The PDK used here is IHP SG13G2 with a modified .lib file: the timing, capacitance and power values were changed, while the .lef, .gds and wire RC files are unchanged. All results below are for the modified .lib, and differ from what the original PDK gives.

File: src/rtl/sd_pkg.sv
// Shared SD host definitions: command framing constants, CRC7 step,
// response types and the command transmitter state encoding.
package sd_pkg;

  localparam int unsigned CMD_FRAME_LEN = 48;
  localparam int unsigned CMD_HEAD_LEN  = 40;
  localparam logic [6:0]  CRC7_POLY     = 7'h09;

  typedef enum logic [1:0] {
    RSP_NONE  = 2'd0,
    RSP_SHORT = 2'd1,
    RSP_LONG  = 2'd2
  } rsp_type_e;

  typedef enum logic [1:0] {
    ST_IDLE,
    ST_SHIFT_OUT,
    ST_GAP,
    ST_LISTEN
  } cmd_tx_state_e;

  function automatic logic [6:0] crc7_step(input logic [6:0] crc, input logic b);
    logic fb;
    fb = b ^ crc[6];
    return {crc[5:0], 1'b0} ^ (fb ? CRC7_POLY : 7'h00);
  endfunction

  // The reserved encoding 3 behaves as "no response expected".
  function automatic rsp_type_e rsp_type_decode(input logic [1:0] raw);
    case (raw)
      2'd1:    return RSP_SHORT;
      2'd2:    return RSP_LONG;
      default: return RSP_NONE;
    endcase
  endfunction

endpackage

File: src/rtl/crc7_gen.sv
// Serial CRC7 accumulator; in shift_out mode it acts as a plain shift
// register so the finished CRC can be streamed MSB first from crc_o[6].
module crc7_gen
  import sd_pkg::*;
(
  input  logic       sd_clk_i,
  input  logic       rst_i,
  input  logic       clear_i,
  input  logic       enable_i,
  input  logic       shift_out_i,
  input  logic       bit_i,
  output logic [6:0] crc_o
);

  always_ff @(posedge sd_clk_i or posedge rst_i) begin
    if (rst_i) begin
      crc_o <= '0;
    end else if (clear_i) begin
      crc_o <= '0;
    end else if (shift_out_i) begin
      crc_o <= {crc_o[5:0], 1'b0};
    end else if (enable_i) begin
      crc_o <= crc7_step(crc_o, bit_i);
    end
  end

endmodule

File: src/rtl/cmd_write.sv
// SD host command transmitter: serialises a 48-bit command token on CMD
// and signals the downstream response receiver when to start listening.
module cmd_write
  import sd_pkg::*;
(
  input  logic        sd_clk_i,
  input  logic        rst_i,
  input  logic        start_i,
  input  logic [5:0]  cmd_index_i,
  input  logic [31:0] cmd_arg_i,
  input  logic [1:0]  rsp_type_i,
  output logic        cmd_o,
  output logic        cmd_en_o,
  output logic        busy_o,
  output logic        done_o,
  output logic        start_listening_o,
  output logic        long_rsp_o
);

  localparam logic [5:0] HEAD_LAST     = 6'(CMD_HEAD_LEN - 1);
  localparam logic [5:0] CRC_LAST_LOAD = 6'(CMD_FRAME_LEN - 3);
  localparam logic [5:0] LAST_BIT      = 6'(CMD_FRAME_LEN - 1);

  cmd_tx_state_e state, state_nxt;
  rsp_type_e     rsp_type, rsp_type_nxt;
  logic [5:0]    cnt, cnt_nxt;
  logic [39:0]   head, head_nxt;
  logic          cmd_nxt, cmd_en_nxt, busy_nxt, done_nxt, listen_nxt, long_nxt;
  logic          crc_clear, crc_enable, crc_shift, crc_bit;
  logic [6:0]    crc;

  crc7_gen u_crc7 (
    .sd_clk_i    (sd_clk_i),
    .rst_i       (rst_i),
    .clear_i     (crc_clear),
    .enable_i    (crc_enable),
    .shift_out_i (crc_shift),
    .bit_i       (crc_bit),
    .crc_o       (crc)
  );

  // cmd_o is registered, so each edge loads the *next* bit: head[39] is the
  // bit on the line, head[38] the one about to go out and into the CRC.
  // The start bit is 0, so clearing the CRC on acceptance already accounts
  // for it and the CRC is complete when bit 40 has to be loaded.
  always_comb begin
    state_nxt    = state;
    rsp_type_nxt = rsp_type;
    cnt_nxt      = cnt;
    head_nxt     = head;
    cmd_nxt      = 1'b1;
    cmd_en_nxt   = 1'b0;
    busy_nxt     = 1'b0;
    done_nxt     = 1'b0;
    listen_nxt   = 1'b0;
    long_nxt     = long_rsp_o;
    crc_clear    = 1'b0;
    crc_enable   = 1'b0;
    crc_shift    = 1'b0;
    crc_bit      = head[38];

    case (state)
      ST_IDLE: begin
        if (start_i) begin
          head_nxt     = {2'b01, cmd_index_i, cmd_arg_i};
          rsp_type_nxt = rsp_type_decode(rsp_type_i);
          long_nxt     = (rsp_type_nxt == RSP_LONG);
          cnt_nxt      = '0;
          crc_clear    = 1'b1;
          cmd_nxt      = head_nxt[39];
          cmd_en_nxt   = 1'b1;
          busy_nxt     = 1'b1;
          state_nxt    = ST_SHIFT_OUT;
        end
      end

      ST_SHIFT_OUT: begin
        busy_nxt = 1'b1;
        if (cnt == LAST_BIT) begin
          cnt_nxt   = '0;
          done_nxt  = 1'b1;
          state_nxt = ST_GAP;
        end else begin
          cnt_nxt    = cnt + 6'd1;
          cmd_en_nxt = 1'b1;
          head_nxt   = {head[38:0], 1'b0};
          if (cnt < HEAD_LAST) begin
            cmd_nxt    = head[38];
            crc_enable = 1'b1;
          end else if (cnt <= CRC_LAST_LOAD) begin
            cmd_nxt   = crc[6];
            crc_shift = 1'b1;
          end else begin
            cmd_nxt = 1'b1;
          end
        end
      end

      ST_GAP: begin
        busy_nxt   = 1'b1;
        listen_nxt = (rsp_type != RSP_NONE);
        state_nxt  = ST_LISTEN;
      end

      ST_LISTEN: begin
        state_nxt = ST_IDLE;
      end

      default: begin
        state_nxt    = ST_IDLE;
        cnt_nxt      = '0;
        rsp_type_nxt = RSP_NONE;
        long_nxt     = 1'b0;
      end
    endcase
  end

  always_ff @(posedge sd_clk_i or posedge rst_i) begin
    if (rst_i) begin
      state             <= ST_IDLE;
      rsp_type          <= RSP_NONE;
      cnt               <= '0;
      head              <= '0;
      cmd_o             <= 1'b1;
      cmd_en_o          <= 1'b0;
      busy_o            <= 1'b0;
      done_o            <= 1'b0;
      start_listening_o <= 1'b0;
      long_rsp_o        <= 1'b0;
    end else begin
      state             <= state_nxt;
      rsp_type          <= rsp_type_nxt;
      cnt               <= cnt_nxt;
      head              <= head_nxt;
      cmd_o             <= cmd_nxt;
      cmd_en_o          <= cmd_en_nxt;
      busy_o            <= busy_nxt;
      done_o            <= done_nxt;
      start_listening_o <= listen_nxt;
      long_rsp_o        <= long_nxt;
    end
  end

endmodule

File: config.mk
export PLATFORM = ihp-sg13g2
export DESIGN_NAME = cmd_write
export DESIGN_NICKNAME = d
export VERILOG_FILES = /design/src/rtl/sd_pkg.sv /design/src/rtl/crc7_gen.sv /design/src/rtl/cmd_write.sv
export SDC_FILE = /design/constraint.sdc
export NUM_CORES = 1
export LEC_CHECK = 0
export ABC_AREA = 1
export BUFFER_PORTS_ARGS = -buffer_cell sg13g2_buf_2
export CORE_MARGIN = 20
export CORE_UTILIZATION = 50
export CTS_BUF_LIST = sg13g2_buf_4 sg13g2_buf_8 sg13g2_buf_16
export CTS_CLUSTER_DIAMETER = 200
export DETAILED_ROUTE_END_ITERATION = 8
export GPL_ROUTABILITY_DRIVEN = 0
export HOLD_SLACK_MARGIN = 0.1
export LIB_FILES = /design/modified/sg13g2_stdcell_typ_1p20V_25C.lib
export PLACE_DENSITY = 0.73
export SYNTH_ARGS = -nofsm -noshare
export SYNTH_HDL_FRONTEND = slang
export SYNTH_SLANG_ARGS = --single-unit
File: constraint.sdc
create_clock -name sd_clk_i -period 1.35 [get_ports sd_clk_i]
set_clock_uncertainty 0.2 [all_clocks]
set_input_delay 0.27 -clock sd_clk_i [delete_from_list [all_inputs] [get_ports sd_clk_i]]
set_output_delay 0.27 -clock sd_clk_i [all_outputs]
set_load 0.01 [all_outputs]
File: ihp-sg13g2_excerpts/config.mk
# Some lines of ihp-sg13g2/config.mk
# The design's config.mk overrides what is set with ?=.
export DONT_USE_CELLS += \
sg13g2_lgcp_1 \
sg13g2_sighold \
sg13g2_slgcp_1 \
sg13g2_dfrbp_2
export IO_PLACER_V ?= Metal2
export IO_PLACER_H ?= Metal3
export MIN_ROUTING_LAYER    ?= Metal2
export MAX_ROUTING_LAYER    ?= Metal5
File: ihp-sg13g2_excerpts/tech.lef
# Some lines of ihp-sg13g2/lef/sg13g2_tech.lef
LAYER Metal2
  TYPE ROUTING ;
  DIRECTION VERTICAL ;
  PITCH 0.48 ;
  WIDTH 0.20 ;
END Metal2
LAYER Metal3
  TYPE ROUTING ;
  DIRECTION HORIZONTAL ;
  PITCH 0.42 ;
  WIDTH 0.20 ;
END Metal3
LAYER Metal4
  TYPE ROUTING ;
  DIRECTION VERTICAL ;
  PITCH 0.48 ;
  WIDTH 0.20 ;
END Metal4
LAYER Metal5
  TYPE ROUTING ;
  DIRECTION HORIZONTAL ;
  PITCH 0.42 ;
  WIDTH 0.20 ;
END Metal5
# Some lines of ihp-sg13g2/lef/sg13g2_stdcell.lef
SITE CoreSite
  CLASS CORE ;
  SIZE 0.48 BY 3.78 ;
END CoreSite
File: ihp-sg13g2_excerpts/setRC.tcl
# Some lines of ihp-sg13g2/setRC.tcl
# Resistance in kohm and capacitance in pF, per um of wire. Final timing uses extracted values instead.
set_layer_rc -layer Metal2 -resistance 2.53519E-03 -capacitance 1.69121E-04
set_layer_rc -layer Metal3 -resistance 1.54329E-03 -capacitance 1.82832E-04
set_layer_rc -layer Metal4 -resistance 6.31424E-04 -capacitance 1.66454E-04
set_layer_rc -layer Metal5 -resistance 6.84051E-04 -capacitance 8.57431E-05
set_wire_rc -signal -resistance 2.07259E-03 -capacitance 1.73072E-04
set_wire_rc -clock -resistance 2.48603E-03 -capacitance 1.44812E-04
File: ihp-sg13g2_excerpts/modified/cells.lib
/* Modified .lib (not the original IHP SG13G2 values) */
/* Excerpt of the modified library that the flow read. Cells: for some kinds of gate, the type with
   the most total area after synthesis of the first run. Some cells of the worst setup path after
   synthesis of the first run are included. Some of that path's arcs have their delay table, with
   only the index points near the path's slews and loads. Further tables are examples, with their
   first few index points only. Everything else is left out. */
/* /design/modified/sg13g2_stdcell_typ_1p20V_25C.lib (modified) */
library (sg13g2_stdcell_typ_1p20V_25C) {
  delay_model : table_lookup;
  capacitive_load_unit (1,pf);
  leakage_power_unit : "1pW";
  time_unit : "1ns";
  voltage_unit : "1V";
  nom_voltage : 1.2;
  power_lut_template (POWER_7x7ds1) {
    variable_1 : input_transition_time;
    variable_2 : total_output_net_capacitance;
  }
  lu_table_template (TIMING_DELAY_7x7ds1) {
    variable_1 : input_net_transition;
    variable_2 : total_output_net_capacitance;
  }
  power_lut_template (passive_POWER_7x1ds1) {
    variable_1 : input_transition_time;
  }
  cell (sg13g2_a21oi_1) {
    area : 9.072;
    cell_leakage_power : 148.82;
    pin (Y) {
      direction : "output";
      function : "!((A1*A2)+B1)";
      max_capacitance : 0.3;
      timing () {
        related_pin : "A1";
        timing_sense : negative_unate;
        timing_type : combinational;
        cell_rise (TIMING_DELAY_7x7ds1) {
          index_1 ("0.0186, 0.0966, 0.174");
          index_2 ("0.001, 0.0234");
          values ( \
            "0.0239242, 0.0911385", \
            "0.0370504, 0.107693", \
            "0.0442357, 0.121611" \
          );
        }
      }
    }
    pin (A1) {
      direction : "input";
      capacitance : 0.0030742;
    }
    pin (A2) {
      direction : "input";
      capacitance : 0.00311048;
    }
    pin (B1) {
      direction : "input";
      capacitance : 0.00293586;
    }
  }
  cell (sg13g2_buf_16) {
    area : 45.36;
    cell_leakage_power : 1468.51;
    pin (X) {
      direction : "output";
      function : "A";
      max_capacitance : 4.8;
      timing () {
        related_pin : "A";
        timing_sense : positive_unate;
        timing_type : combinational;
        cell_rise (TIMING_DELAY_7x7ds1) {
          index_1 ("0.0186, 0.0966");
          index_2 ("0.001, 0.3744, 0.624");
          values ( \
            "0.044216, 0.102654, 0.137462", \
            "0.0739519, 0.133333, 0.168068" \
          );
        }
      }
    }
    pin (A) {
      direction : "input";
      capacitance : 0.0185844;
    }
  }
  cell (sg13g2_buf_8) {
    area : 23.5872;
    pin (X) {
      direction : "output";
      function : "A";
      max_capacitance : 2.4;
      timing () {
        related_pin : "A";
        timing_sense : positive_unate;
        timing_type : combinational;
        cell_rise (TIMING_DELAY_7x7ds1) {
          index_1 ("0.0186, 0.0966, 0.174");
          index_2 ("0.001, 0.1872");
          values ( \
            "0.0441376, 0.101682", \
            "0.074006, 0.132479", \
            "0.093438, 0.153462" \
          );
        }
      }
    }
    pin (A) {
      direction : "input";
      capacitance : 0.0093367;
    }
  }
  cell (sg13g2_dfrbpq_1) {
    area : 48.9888;
    cell_leakage_power : 832.141;
    pin (Q) {
      direction : "output";
      function : "IQ";
      max_capacitance : 0.3;
      timing () {
        related_pin : "CLK";
        timing_sense : non_unate;
        timing_type : rising_edge;
        cell_rise (TIMING_DELAY_7x7ds1) {
          index_1 ("0.0186, 0.0966");
          index_2 ("0.001, 0.0234, 0.039");
          values ( \
            "0.0922241, 0.130718, 0.156274", \
            "0.114391, 0.153224, 0.178849" \
          );
        }
      }
    }
    pin (CLK) {
      direction : "input";
      capacitance : 0.00221574;
      internal_power () {
        rise_power (passive_POWER_7x1ds1) {
          index_1 ("0.0186, 0.0966, 0.174");
          values ( \
            "0.0130352, 0.0125794, 0.0126105" \
          );
        }
      }
    }
    pin (D) {
      direction : "input";
      capacitance : 0.0011357;
    }
    pin (RESET_B) {
      direction : "input";
      capacitance : 0.00406933;
    }
    ff (IQ,IQN) {
      clear : "RESET_B'";
      clocked_on : "CLK";
      next_state : "D";
    }
  }
  cell (sg13g2_inv_1) {
    area : 5.4432;
    cell_leakage_power : 117.186;
    pin (Y) {
      direction : "output";
      function : "!(A)";
      max_capacitance : 0.3;
      timing () {
        related_pin : "A";
        timing_sense : negative_unate;
        timing_type : combinational;
        cell_rise (TIMING_DELAY_7x7ds1) {
          index_1 ("0.0186, 0.0966, 0.174");
          index_2 ("0.001, 0.0234");
          values ( \
            "0.0135727, 0.056032", \
            "0.02629, 0.0840701", \
            "0.0326431, 0.10628" \
          );
        }
      }
    }
    pin (A) {
      direction : "input";
      capacitance : 0.00232263;
    }
  }
  cell (sg13g2_nand2_1) {
    area : 7.2576;
    cell_leakage_power : 87.7452;
    pin (Y) {
      direction : "output";
      function : "!(A*B)";
      max_capacitance : 0.3;
      internal_power () {
        related_pin : "B";
        rise_power (POWER_7x7ds1) {
          index_1 ("0.0186, 0.0966, 0.174");
          index_2 ("0.001, 0.0234");
          values ( \
            "0.00187979, 0.00202197", \
            "0.00173278, 0.00189078", \
            "0.00184489, 0.00183136" \
          );
        }
      }
    }
    pin (A) {
      direction : "input";
      capacitance : 0.00245304;
    }
    pin (B) {
      direction : "input";
      capacitance : 0.0025314;
    }
  }
  cell (sg13g2_nand2_2) {
    area : 10.8864;
    pin (Y) {
      direction : "output";
      function : "!(A*B)";
      max_capacitance : 0.6;
      timing () {
        related_pin : "B";
        timing_sense : negative_unate;
        timing_type : combinational;
        cell_rise (TIMING_DELAY_7x7ds1) {
          index_1 ("0.0186, 0.0966");
          index_2 ("0.001, 0.0468, 0.078");
          values ( \
            "0.0132909, 0.0487753, 0.0722434", \
            "0.0263373, 0.0720922, 0.0962766" \
          );
        }
      }
    }
    pin (A) {
      direction : "input";
      capacitance : 0.00475288;
    }
    pin (B) {
      direction : "input";
      capacitance : 0.00485616;
    }
  }
  cell (sg13g2_nand3_1) {
    area : 9.072;
    pin (Y) {
      direction : "output";
      function : "!(A*B*C)";
      max_capacitance : 0.3;
      timing () {
        related_pin : "C";
        timing_sense : negative_unate;
        timing_type : combinational;
        cell_fall (TIMING_DELAY_7x7ds1) {
          index_1 ("0.0186, 0.0966, 0.174");
          index_2 ("0.001, 0.0234, 0.039");
          values ( \
            "0.0308616, 0.103957, 0.154139", \
            "0.0447622, 0.120832, 0.171283", \
            "0.0539401, 0.135099, 0.186215" \
          );
        }
      }
    }
    pin (A) {
      direction : "input";
      capacitance : 0.0024478;
    }
    pin (B) {
      direction : "input";
      capacitance : 0.00255807;
    }
    pin (C) {
      direction : "input";
      capacitance : 0.00253229;
    }
  }
  cell (sg13g2_nor2_1) {
    area : 7.2576;
    cell_leakage_power : 82.0943;
    pin (Y) {
      direction : "output";
      function : "!(A+B)";
      max_capacitance : 0.3;
      timing () {
        related_pin : "A";
        timing_sense : negative_unate;
        timing_type : combinational;
        cell_rise (TIMING_DELAY_7x7ds1) {
          index_1 ("0.0186, 0.0966");
          index_2 ("0.001, 0.0234, 0.039");
          values ( \
            "0.0255882, 0.105479, 0.160245", \
            "0.0400225, 0.124464, 0.179414" \
          );
        }
      }
    }
    pin (A) {
      direction : "input";
      capacitance : 0.0031319;
    }
    pin (B) {
      direction : "input";
      capacitance : 0.00300663;
    }
  }
  cell (sg13g2_o21ai_1) {
    area : 9.072;
    cell_leakage_power : 227.952;
    pin (Y) {
      direction : "output";
      function : "!((A1+A2)*B1)";
      max_capacitance : 0.3;
      timing () {
        related_pin : "A2";
        timing_sense : negative_unate;
        timing_type : combinational;
        cell_fall (TIMING_DELAY_7x7ds1) {
          index_1 ("0.0186, 0.0966");
          index_2 ("0.001, 0.0234");
          values ( \
            "0.0216273, 0.0735201", \
            "0.0344111, 0.0928076" \
          );
        }
      }
      internal_power () {
        related_pin : "B1";
        rise_power (POWER_7x7ds1) {
          index_1 ("0.0186, 0.0966, 0.174");
          index_2 ("0.001, 0.0234, 0.039");
          values ( \
            "0.00160531, 0.00209212, 0.00208489", \
            "0.00145993, 0.00186839, 0.00190533", \
            "0.00160048, 0.00173127, 0.00186052" \
          );
        }
      }
    }
    pin (A1) {
      direction : "input";
      capacitance : 0.00367499;
    }
    pin (A2) {
      direction : "input";
      capacitance : 0.00364125;
    }
    pin (B1) {
      direction : "input";
      capacitance : 0.0034985;
    }
  }
  cell (sg13g2_xor2_1) {
    area : 14.5152;
    cell_leakage_power : 267.985;
    pin (X) {
      direction : "output";
      function : "(A^B)";
      max_capacitance : 0.3;
      timing () {
        related_pin : "A";
        timing_sense : non_unate;
        timing_type : combinational;
        cell_rise (TIMING_DELAY_7x7ds1) {
          index_1 ("0.0186, 0.0966");
          index_2 ("0.001, 0.0234, 0.039");
          values ( \
            "0.0452192, 0.146814, 0.216395", \
            "0.0672515, 0.172301, 0.242109" \
          );
        }
      }
    }
    pin (A) {
      direction : "input";
      capacitance : 0.00649216;
    }
    pin (B) {
      direction : "input";
      capacitance : 0.00580324;
    }
  }
}
(results with the modified .lib)
Cells and area after synthesis of the first run, for the excerpt's cell types --
Instances and area:
- dfrbpq_1 | number 61, total area 2988.3 um^2
- nand2_1 | number 102, total area 740.3 um^2
- o21ai_1 | number 81, total area 734.8 um^2
- inv_1 | number 56, total area 304.8 um^2
- buf_16 | number 3, total area 136.1 um^2
- a21oi_1 | number 14, total area 127.0 um^2
- nand3_1 | number 13, total area 117.9 um^2
- nor2_1 | number 8, total area 58.1 um^2
- nand2_2 | number 3, total area 32.7 um^2
- buf_8 | number 1, total area 23.6 um^2
- xor2_1 | number 1, total area 14.5 um^2
- other types (8) | number 21, total area 206.8 um^2
- total | number 364, total area 5484.9 um^2

Worst setup path after synthesis of the first run, arc by arc --
OpenSTA, ideal clock, no wires.
Launch: path type input to register, arrival at the input port 0.2700 ns
Arc by arc:
- nand3_1 | timing arc C to Y, edges rise to fall, input transition 0.0000 ns, fanout 5, load 0.0152 pF, cell delay 0.0734 ns
- nand2_2 | timing arc B to Y, edges fall to rise, input transition 0.0794 ns, fanout 1, load 0.0095 pF, cell delay 0.0315 ns
- buf_8 | timing arc A to X, edges rise to rise, input transition 0.0237 ns, fanout 6, load 0.0360 pF, cell delay 0.0569 ns
- buf_16 | timing arc A to X, edges rise to rise, input transition 0.0249 ns, fanout 10, load 0.0594 pF, cell delay 0.0558 ns
- buf_16 | timing arc A to X, edges rise to rise, input transition 0.0228 ns, fanout 10, load 0.0384 pF, cell delay 0.0517 ns
- o21ai_1 | timing arc A2 to Y, edges rise to fall, input transition 0.0187 ns, fanout 1, load 0.0011 pF, cell delay 0.0220 ns
At the end point: arrival time 0.5613 ns, required time 1.0815 ns, setup slack 0.5202 ns

(results with the modified .lib)
==> results of run 1 <==
==> power groups by stage <==
stage	Sequential (mW)	Combinational, mW	Clock (mW)
after global routing	4.45	6.11	3.71
after CTS	4.41	3.97	3.58
after detailed placement	4.43	2.25	0
after global placement	4.41	2.19	0
final	4.42	5.82	3.62
after floorplan	4.39	2.10	0
==> cells by family (layout without fill, tap and decap cells) <==
kind of cell	after synthesis	in the layout	share of synthesized area
simple gates	132	132	0.185
xor+xnor	1	1	0.00265
flops	61	61	0.545
buf+inv	74	318	0.108
compound gates	96	96	0.160
==> how the worst max path moves through the flow <==
stage | end | slack [ps] | cells past startpoint
2_1_floorplan | busy_o$_DFF_PP0_ | 240 | 1
3_3_place_gp | head[33]$_DFFE_PP0P_ | 360 | 7
3_5_place_dp | head[30]$_DFFE_PP0P_ | 330 | 7
4_1_cts | cnt[4]$_DFFE_PP0P_ | 40 | 8
5_1_grt | head[30]$_DFFE_PP0P_ | -20 | 10
6_report | head[30]$_DFFE_PP0P_ | 7 | 9
==> final cells by class <==
cell class	instances	area [µm²]
clock buffer	17	740
timing repair buffer	242	3250
sequential	61	2990
clock inverter	3	16.3
fill	238	1030
multi-input combinational	229	1910
inverter	56	305
==> per-layer routing <==
layer   vias to the layer above  track usage
Metal1                     1689            -
Metal2                     1776        0.246
Metal3                      362        0.108
Metal4                        8      0.00480
Metal5                        -            0
==> stage by stage <==
stage               std cells   util  instance area (µm²)  setup TNS (ps)  worst slack [ps]
floorplan                 364      -                 5480               0               242
global placement          435  0.580                 5930               0               356
detailed placement        435  0.580                 5930               0               330
CTS                       556  0.815                 8340               0              42.8
global route              608  0.899                 9210           -55.9             -18.5
finish                    608  0.899                 9210               0              6.72
==> placed cells by master (no fill, tap or decap), drive strengths merged <==
cell type,synthesis,routed
inv,56,59
dfrbpq,61,61
nand3b,2,2
a221oi,1,1
nor2,9,9
nand2,105,105
nand2b,2,2
nand3,13,13
a21oi,14,14
buf,18,106
nor3,1,1
xor2,1,1
dlygate4sd3,0,153
o21ai,81,81
==> worst reg2reg max path, stage delays in order, from the launching register on <==
cell           delay [ps]
dfrbpq_1              120
nand3_1               140
nor2_2                 90
nand2_2                50
nand2_2                20
nand2_2                40
buf_1                 130
buf_1                 130
nand2_1                30
o21ai_1                20
dlygate4sd3_1         290
==> timing repair <==
item,in CTS,in global routing
setup endpoints to repair,0,8
setup buffers,0,0
resized for setup,0,7
endpoints found under the hold margin,81,65
hold buffers,101,52
==> sequential cells by signal, indices dropped and copies added (netlist names) <==
| name | count |
|---|---|
| head | 39 |
| u_crc7.crc_o | 7 |
| cnt | 6 |
| rsp_type | 2 |
| state | 2 |
| busy_o | 1 |
| cmd_en_o | 1 |
| cmd_o | 1 |
| done_o | 1 |
| start_listening_o | 1 |
==> summary.md, run 1 <==
| Metric | Value |
|---|---|
| Clock share of power | 0.261 |
| Clk buf depth | 2 |
| Min-delay worst type | flop to flop |
| Register bit total from synthesis | approximately 60 |
| CP startpoint kind | input pin |
| Crit-path cells | dlygate4sd3_1 > buf_2 > nand3_1 > nand2_2 > buf_1 > buf_1 > nand2_1 > o21ai_1 > dlygate4sd3_1 |
| First-pass GRT wire length | around 20000 µm |
| # Taps | 0 |
| Post-DR vias/cell | between 6 and 7 |
| Fraction of layout cells with a size suffix above 1 | 0.127 |
| Sequential share of power | 0.319 |
| Routed len/inst | slightly below 30 µm |
| Combinational Power Share | 0.420 |
| Number of clock sinks | 61 |
| Number of cells on the worst reg-to-reg path | 10 |
| CTS tree | built |
| Worst Path Max Fanout | 7 |
| # DRC | 0 |
| CP max stage cell | dlygate4sd3_1 |
| Fin crit period | 1340 ps |
| Total CTS buffers | 17 |
| Die Wd | roughly 140 µm |
| Initial DRC Count | 488 |
| Top layer in use | Metal5 |
| Hold Fails Final Rpt | 0 |
| FF-to-FF Start | cnt[1]$_DFFE_PP0P_ |
| Site row count | 26 |
| Worst Path Buf+Inv | 5 |
| Total Wirelength | about 18000 µm |
| Global router's overall resource usage | 0.0853 |
| Mapped Cells | approximately 360 |
| Slew Limit Fails | 0 |
| Antenna violations before repair | 0 |
| Hold Slack | between 90 and 100 ps |
| Synth Cell Area | 5480 µm² |
| Core Area | roughly 10000 µm² |
| Sw Share | 0.219 |
| Outcome | finished with violations |
| Metal4 routed WL | about 2500 µm |
| Count of input and output buffers | 48 |
| Clk Latency, worst-skew pair | between 300 and 400 ps |
| Pwr Total | about 14 mW |
| PD cells | 1510 nW/µm² |
| Area growth syn-to-layout | 67.8% |
| Max-fanout violation count | 1 |
| Largest net degree at the start of global routing | 17 |
| Root Buffer | buf_4 |
| Ant diodes | 0 |
| Leakage power | roughly 230 nW |
| Hold path depth | 4 |
| CTS H-tree depth | 4 |
| Pint | 10.8 mW |
| Final antenna-violating net count | 0 |
| DR WL Metal3 | 6290 µm |
| Syn Area/Cell | between 15 and 20 µm² |
| Seq/Total Area, Yosys | 0.545 |
| Fmax | between 700 and 800 MHz |
| Hold endpoint | u_crc7.crc_o[0]$_DFFE_PP0P_ |
| Top-count cell post-synth | nand2_1 |
| Die height | ~140 µm |
| Slew Limit Headroom | 0.889 |
| Critical path's top delay family | buffers and inverters |
| Period utilisation layout | 0.995 |
| Ys Warns | 1 |
| Peak per-stage delay on the critical path | around 290 ps |
| Largest cells by area after synthesis | dfrbpq_1 54%, nand2_1 13%, o21ai_1 13% |
| Failing checks | max-fanout violations |
| Initial Utilization | 0.536 |
| Number of global-route vias before repair | 3060 |
| Post-synth top cells | 102 x nand2_1, 81 x o21ai_1, 61 x dfrbpq_1 |
| CP startpoint | start_i |
| Hold path start | u_crc7.crc_o[6]$_DFFE_PP0P_ |
| Wl on Metal2 | approximately 8800 µm |
| Synth top area share | 0.545 |
| Reg2Reg Setup Slack | roughly 20 ps |
| Critical path endpoint category | flop |
| # nets final | 650 |
| Syn Nets | between 400 and 500 |
| Worst-margin pin slew | roughly 280 ps |
| Critical path type | input pin to flop |
| Setup-failing EPs final | 0 |
| DP HPWL | slightly below 7000 µm |
| Critical Path AT | about 1400 ps |
| Total number of vias | about 3800 |
| Reg clk slew, reported paths | ~30 ps |
| Max Cap Viol | 0 |
| Net Switching | between 3 and 4 mW |
| Total grt overflow | 0 |
| Cell variety after synth | 19 |
| FF-to-FF End | head[30]$_DFFE_PP0P_ |
| Maximum vdd drop | approximately 9800 µV |
| Worst path required time | between 1000 and 1500 ps |
| Drt pass-1 iters | 4 |
| IO Pins | between 40 and 50 |
| Die area | about 21000 µm² |
| Area leader, netlist | dfrbpq_1 |
| Main synth FF type | dfrbpq_1 |
Power figures use the tool's default switching activity.
==> run 2: changes to the inputs <==
--- a/config.mk
+++ b/config.mk
@@ -8,4 +8,5 @@
 export ABC_AREA = 1
 export BUFFER_PORTS_ARGS = -buffer_cell sg13g2_buf_2
+export CORE_ASPECT_RATIO = 0.5
 export CORE_MARGIN = 20
 export CORE_UTILIZATION = 50
--- a/constraint.sdc
+++ b/constraint.sdc
@@ -3,3 +3,3 @@
 set_input_delay 0.27 -clock sd_clk_i [delete_from_list [all_inputs] [get_ports sd_clk_i]]
 set_output_delay 0.27 -clock sd_clk_i [all_outputs]
-set_load 0.01 [all_outputs]
+set_load 0.005 [all_outputs]
(results with the modified .lib)
==> run 2 against run 1 <==
  * The run ends with max-fanout violations, negative setup slack unresolved
  * Highest routed layer unchanged
  * Via count decreased by 1.5%
  * Core utilization shrank 3.3 points
  * Critical endpoint is now rsp_type[1]$_DFFE_PP0P_
  * Die area up 2.4%
  * Critical path depth decreased by 2
  * Largest power group unchanged
  * Final cell count decreased by 5.8%
==> summary.md, run 2 (synthesized netlist as in run 1, its figures left out) <==
| Metric | Value |
|---|---|
| Outcome | finished with violations |
| Failing checks | max-fanout violations, negative setup slack |
| Clock share of power | 0.255 (-0.006) |
| Finished Cell Area | 8710 µm² (-5.4%) |
| Pwr Total | 14.0 mW (+1.1%) |
| Worst-margin pin slew | 171 ps (-107 ps) |
| Drt pass-1 iters | 4 (unchanged) |
| Clk buf depth | 2 (unchanged) |
| Final core utilization | 0.866 (-0.0333) |
| Fmax | 719 MHz (-3.5%) |
| Die area | 21500 µm² (+2.4%) |
| Total number of vias | 3776 (-1.5%) |
| Fin crit period | 1390 ps (+48.2 ps) |
| Hold Fails Final Rpt | 0 (unchanged) |
| Antenna violations before repair | 0 (unchanged) |
| Max-fanout violation count | 1 (unchanged) |
| Filler cell count | 244 (+2.5%) |
| Die Wd | 188 µm (+30%) |
| PD cells | 1610 nW/µm² (+6.9%) |
| Hold Slack | 108 ps (+11.1 ps) |
| Number of clock sinks | 61 (unchanged) |
| Setup-failing EPs final | 7 (+7) |
| Top flop regs | head x39, u_crc7.crc_o x7, cnt x6 |
| Net Switching | 3.08 mW (+1.6%) |
| Pre-CTS WS | 304 ps (-25.6 ps) |
| Die height | 114 µm (-21%) |
| Final antenna-violating net count | 0 (unchanged) |
| Critical path endpoint category | flop |
| Reg with most FFs | head |
| Wl on Metal2 | 8730 µm (-0.93%) |
| Total grt overflow | 0 (unchanged) |
| Critical path type | flop to flop |
| Number of global-route vias before repair | 3363 (+9.9%) |
| Global router's overall resource usage | 0.0939 (+0.00865) |
| Worst Path Max Fanout | 8 (+1) |
| Top layer in use | Metal5 |
| Largest net degree at the start of global routing | 17 (unchanged) |
| Hold path depth | 4 (unchanged) |
| First-pass GRT wire length | 22600 µm (+12%) |
| Count of input and output buffers | 48 (unchanged) |
| Reg clk slew, reported paths | 20 ps (about the same) |
| Initial Utilization | 0.545 (+0.00947) |
| Sw Share | 0.220 (+0.00105) |
| CP startpoint kind | flop |
| Clk Latency, worst-skew pair | 240 ps (-130 ps) |
| Fraction of layout cells with a size suffix above 1 | 0.143 (+0.0165) |
| Worst path required time | 1320 ps (-130 ps) |
| Core Area | 10100 µm² (-1.7%) |
| Period utilisation layout | 1.03 (+0.0357) |
| Slew Limit Fails | 0 (unchanged) |
| Leakage power | 253 nW (+7.8%) |
| Min-delay worst type | flop to flop |
| Total Wirelength | 17700 µm (+0.25%) |
| Max FFs per register | 39 (unchanged) |
| Ant diodes | 0 (unchanged) |
| # Taps | 0 (unchanged) |
| DP HPWL | 6700 µm (-2.9%) |
| Post-DR vias/cell | 6.59 (+4.5%) |
| Site row count | 18 (-31%) |
| Pint | 10.9 mW (+0.98%) |
| Area growth syn-to-layout | 58.8% |
| DR WL Metal3 | 6430 µm (+2.3%) |
| Final Worst Setup Slack | -41.5 ps (-48.2 ps) |
| Initial DRC Count | 421 (-14%) |
| CTS tree | built |
| Metal4 routed WL | 2490 µm (-1.5%) |
| Maximum vdd drop | 12500 µV (+28%) |
| Area after DPL | 5890 µm² (-0.67%) |
| Max Cap Viol | 0 (unchanged) |
| Commonest cells after routing, fill and taps aside | 125 x dlygate4sd3_1, 101 x nand2_1, 81 x o21ai_1 |
| Slew Limit Headroom | 0.932 (+0.0428) |
| Sequential share of power | 0.317 (-0.002) |
| Combinational Power Share | 0.428 (+0.008) |
| Critical Path AT | 1360 ps (-80 ps) |
| # DRC | 0 (unchanged) |
| CTS H-tree depth | 4 (unchanged) |
| Number of cells on the worst reg-to-reg path | 7 (-3) |
| Routed len/inst | 30.9 µm (+6.4%) |
| Most common cell after layout, fill and taps aside | dlygate4sd3_1 |
| IO Pins | 49 (unchanged) |
| Root Buffer | buf_8 |
| Total CTS buffers | 17 (unchanged) |
| # nets final | 615 (-5.4%) |
==> run 2: what timing repair did <==
action	4_1_cts	5_1_grt
setup buffers	0	0
hold buffers	102	23
hold endpoints to repair	63	20
gates resized for setup	0	5
endpoints found under the setup margin	0	28
==> run 2: final timing paths <==
path                                      startpoint                     endpoint  slack (ps)
worst max-delay path            state[0]$_DFFE_PP0P_      rsp_type[1]$_DFFE_PP0P_         -40
worst min-delay path              cnt[5]$_DFFE_PP0P_  u_crc7.crc_o[0]$_DFFE_PP0P_         110
worst max register to register  state[0]$_DFFE_PP0P_      rsp_type[1]$_DFFE_PP0P_         -40
worst min register to register    cnt[5]$_DFFE_PP0P_  u_crc7.crc_o[0]$_DFFE_PP0P_         110
max in group asynchronous                      rst_i  u_crc7.crc_o[5]$_DFFE_PP0P_         260
min in group asynchronous                      rst_i         head[33]$_DFFE_PP0P_         360
==> run 2: per-stage QoR <==
stage,TNS (ps),instances
6_report,-163,573
5_1_grt,-1300,573
4_1_cts,0,550
3_5_place_dp,0,428
3_3_place_gp,0,428
2_1_floorplan,0,364
==> run 2: routing by layer <==
metal	GRT usage	vias to the layer above
Metal5	0	-
Metal4	0.0181	4
Metal3	0.124	340
Metal2	0.257	1815
Metal1	-	1617
==> run 2: critical path, cell delays in order (launching register included) <==
cell,delay [ps]
dfrbpq_1,130
inv_1,60
nand3_1,150
inv_2,100
nand3b_1,50
dlygate4sd3_1,300
o21ai_1,20
dlygate4sd3_1,300
==> run 2: power by group through the flow <==
stage | clock [mW] | sequential [mW] | combinational (mW)
global placement | 0 | 4.41 | 2.12
finish | 3.58 | 4.44 | 6.00
CTS | 3.54 | 4.39 | 4.86
global route | 3.68 | 4.47 | 6.28
floorplan | 0 | 4.38 | 2.09
detailed placement | 0 | 4.43 | 2.21
==> run 2: layout make-up <==
class	count	area, µm²	share of cell area
Inverter	56	308	0.0354
Clock buffer	17	749	0.0860
Sequential cell	61	2990	0.343
Timing Repair Buffer	207	2740	0.315
Multi-Input combinational cell	229	1910	0.219
Clock inverter	3	16.3	0.00187
==> run 3: changes to the inputs <==
--- a/config.mk
+++ b/config.mk
@@ -17,4 +17,5 @@
 export HOLD_SLACK_MARGIN = 0.1
 export LIB_FILES = /design/modified/sg13g2_stdcell_typ_1p20V_25C.lib
+export MAX_ROUTING_LAYER = Metal4
 export PLACE_DENSITY = 0.73
 export SYNTH_ARGS = -nofsm -noshare
==> constraint.sdc (replaced) <==
create_clock -name sd_clk_i -period 1.35 [get_ports sd_clk_i]
set_clock_uncertainty 0.2 [all_clocks]
set_input_delay 0.2025 -clock sd_clk_i [delete_from_list [all_inputs] [get_ports sd_clk_i]]
set_output_delay 0.2025 -clock sd_clk_i [all_outputs]
set_load 0.005 [all_outputs]
(results with the modified .lib)
==> run 3 against run 2 <==
  * Sequential share of layout area down 1.8 points
  * Register-to-register slack about the same
  * The flow still finishes with violations (max-fanout violations, negative setup slack)
  * Global-route usage up 3.7 points
==> summary.md, run 3 (synthesized netlist as in run 1, its figures left out) <==
| Metric | Value |
|---|---|
| Drt pass-1 iters | 4 (unchanged) |
| Die Wd | 188 µm (unchanged) |
| Root Buffer | buf_8 |
| Commonest cells after routing, fill and taps aside | 151 x dlygate4sd3_1, 101 x nand2_1, 81 x o21ai_1 |
| Routed len/inst | 32.7 µm (+5.9%) |
| # DRC | 0 (unchanged) |
| Period utilisation layout | 1.02 (-0.00631) |
| Area growth syn-to-layout | 67.6% |
| Worst Path Max Fanout | 4 (-4) |
| DP HPWL | 6850 µm (+2.2%) |
| Total CTS buffers | 17 (unchanged) |
| Global router's overall resource usage | 0.131 (+0.0366) |
| # Taps | 0 (unchanged) |
| Number of global-route vias before repair | 3343 (-0.59%) |
| CTS H-tree depth | 4 (unchanged) |
| Critical path type | flop to flop |
| Hold Fails Final Rpt | 0 (unchanged) |
| CTS tree | built |
| Leakage power | 229 nW (-9.6%) |
| Site row count | 18 (unchanged) |
| CP max stage cell | dlygate4sd3_1 |
| Final antenna-violating net count | 0 (unchanged) |
| Failing checks | max-fanout violations, negative setup slack |
| Worst-margin pin slew | 195 ps (+24.0 ps) |
| PD cells | 1550 nW/µm² (-3.9%) |
| Post-DR vias/cell | 6.58 (-0.20%) |
| Most common cell after layout, fill and taps aside | dlygate4sd3_1 |
| Post-route insts no fill | 605 (+5.6%) |
| Maximum vdd drop | 26000 µV (+110%) |
| Crit-path cells | o21ai_1 > dlygate4sd3_1 > inv_1 > nand3_1 > nand2_1 > dlygate4sd3_1 > nor3_1 |
| Min-delay worst type | flop to flop |
| Die height | 114 µm (unchanged) |
| Filler cell count | 201 (-18%) |
| Peak per-stage delay on the critical path | 350 ps (+50 ps) |
| Pwr Total | 14.2 mW (+1.4%) |
| Clk Latency, worst-skew pair | 240 ps (about the same) |
| Largest net degree at the start of global routing | 17 (unchanged) |
| Reg clk slew, reported paths | 20 ps (about the same) |
| Setup-failing EPs final | 3 (-4) |
| Final core utilization | 0.914 (+0.0478) |
| Core Area | 10100 µm² (unchanged) |
| Fraction of layout cells with a size suffix above 1 | 0.134 (-0.00922) |
| Number of clock sinks | 61 (unchanged) |
| Antenna violations before repair | 0 (unchanged) |
| Slew Limit Headroom | 0.922 (-0.00956) |
| Max Cap Viol | 0 (unchanged) |
| First-pass GRT wire length | 22500 µm (-0.38%) |
| Count of input and output buffers | 48 (unchanged) |
| Top flop regs | head x39, u_crc7.crc_o x7, cnt x6 |
| Outcome | finished with violations |
| Total number of vias | 3979 (+5.4%) |
| Clk buf depth | 2 (unchanged) |
| Final Worst Setup Slack | -33.0 ps (+8.51 ps) |
| Critical Path AT | 1350 ps (about the same) |
| Ant diodes | 0 (unchanged) |
| Max FFs per register | 39 (unchanged) |
| Max-fanout violation count | 1 (unchanged) |
| IO Pins | 49 (unchanged) |
| Slew Limit Fails | 0 (unchanged) |
| CP startpoint kind | flop |
| Hold Slack | 131 ps (+22.9 ps) |
| Most Frequent Cell on Critical Path | dlygate4sd3_1 |
| Total Wirelength | 19800 µm (+12%) |
| Initial DRC Count | 626 (+49%) |
| Worst path required time | 1310 ps (about the same) |
| Fmax | 723 MHz (+0.62%) |
| Total grt overflow | 0 (unchanged) |
| Fin crit period | 1380 ps (-8.51 ps) |
| Reg with most FFs | head |
| Critical path endpoint category | flop |
| # nets final | 647 (+5.2%) |
| Die area | 21500 µm² (unchanged) |
| Initial Utilization | 0.545 (unchanged) |
| DP Cell Count | 429 (+0.23%) |
## run 3: cell count changes in the layout (fill, tap and decap cells not counted)
cell / before / now
inv_2: 2 / 1
dlygate4sd3_1: 125 / 151
buf_8: 1 / 2
inv_1: 57 / 58
buf_1: 24 / 30
buf_2: 58 / 57
## run 3: area by class of cell
type / instances / area, µm² / area share
timing repair buffer: 239 / 3220 / 0.351
clock buffer: 17 / 749 / 0.0815
inverter: 56 / 307 / 0.0334
sequential: 61 / 2990 / 0.325
multi-input combinational: 229 / 1910 / 0.207
clock inverter: 3 / 16.3 / 0.00178
## run 3: metal layers
layer / vias up / global-route usage / wire (µm)
Metal1: 1688 / - / -
Metal2: 1867 / 0.272 / 8900
Metal3: 424 / 0.116 / 7440
Metal4: 0 / 0.00881 / 3430
Metal5: - / - / 0
## run 3: where the power goes
| part | switching, mW | total [mW] | internal [mW] |
|---|---|---|---|
| registers | 0.218 | 4.47 | 4.25 |
| clock network | 0.721 | 3.60 | 2.88 |
| logic | 2.34 | 6.14 | 3.80 |
| total | 3.28 | 14.2 | 10.9 |
## run 3: final timing paths
path | startpoint | end | slack, ps | depth (start not counted)
hold / removal | cnt[4]$_DFFE_PP0P_ | head[5]$_DFFE_PP0P_ | 130 | 5
min in group asynchronous | rst_i | head[28]$_DFFE_PP0P_ | 320 | 3
hold reg to reg | cnt[4]$_DFFE_PP0P_ | head[5]$_DFFE_PP0P_ | 130 | 5
max in group asynchronous | rst_i | cnt[5]$_DFFE_PP0P_ | 270 | 5
setup / recovery | state[0]$_DFFE_PP0P_ | cnt[4]$_DFFE_PP0P_ | -30 | 7
setup reg to reg | state[0]$_DFFE_PP0P_ | cnt[4]$_DFFE_PP0P_ | -30 | 7
## run 3: critical path: cells and delay by family (launching register included)
family | cells | cell delay, ps
AOI/OAI and AO/OA | 1 | 120
buffers and inverters | 3 | 720
DFF | 1 | 130
and+or+nand+nor | 3 | 150
## run 3: metrics by stage
| stage | TNS, ps | setup slack, ps | cell area (µm²) |
|---|---|---|---|
| 3_3_place_gp | 0 | 329 | 5890 |
| 2_1_floorplan | 0 | 309 | 5480 |
| 4_1_cts | 0 | 8.36 | 8300 |
| 3_5_place_dp | 0 | 317 | 5890 |
| 5_1_grt | -624 | -75.0 | 9190 |
| 6_report | -57.3 | -33.0 | 9190 |
## run 3: what timing repair did
action	4_1_cts	5_1_grt
setup buffers	0	5
endpoints found under the hold margin	68	46
hold buffers	101	50
setup endpoints to repair	0	26
resized for setup	0	11
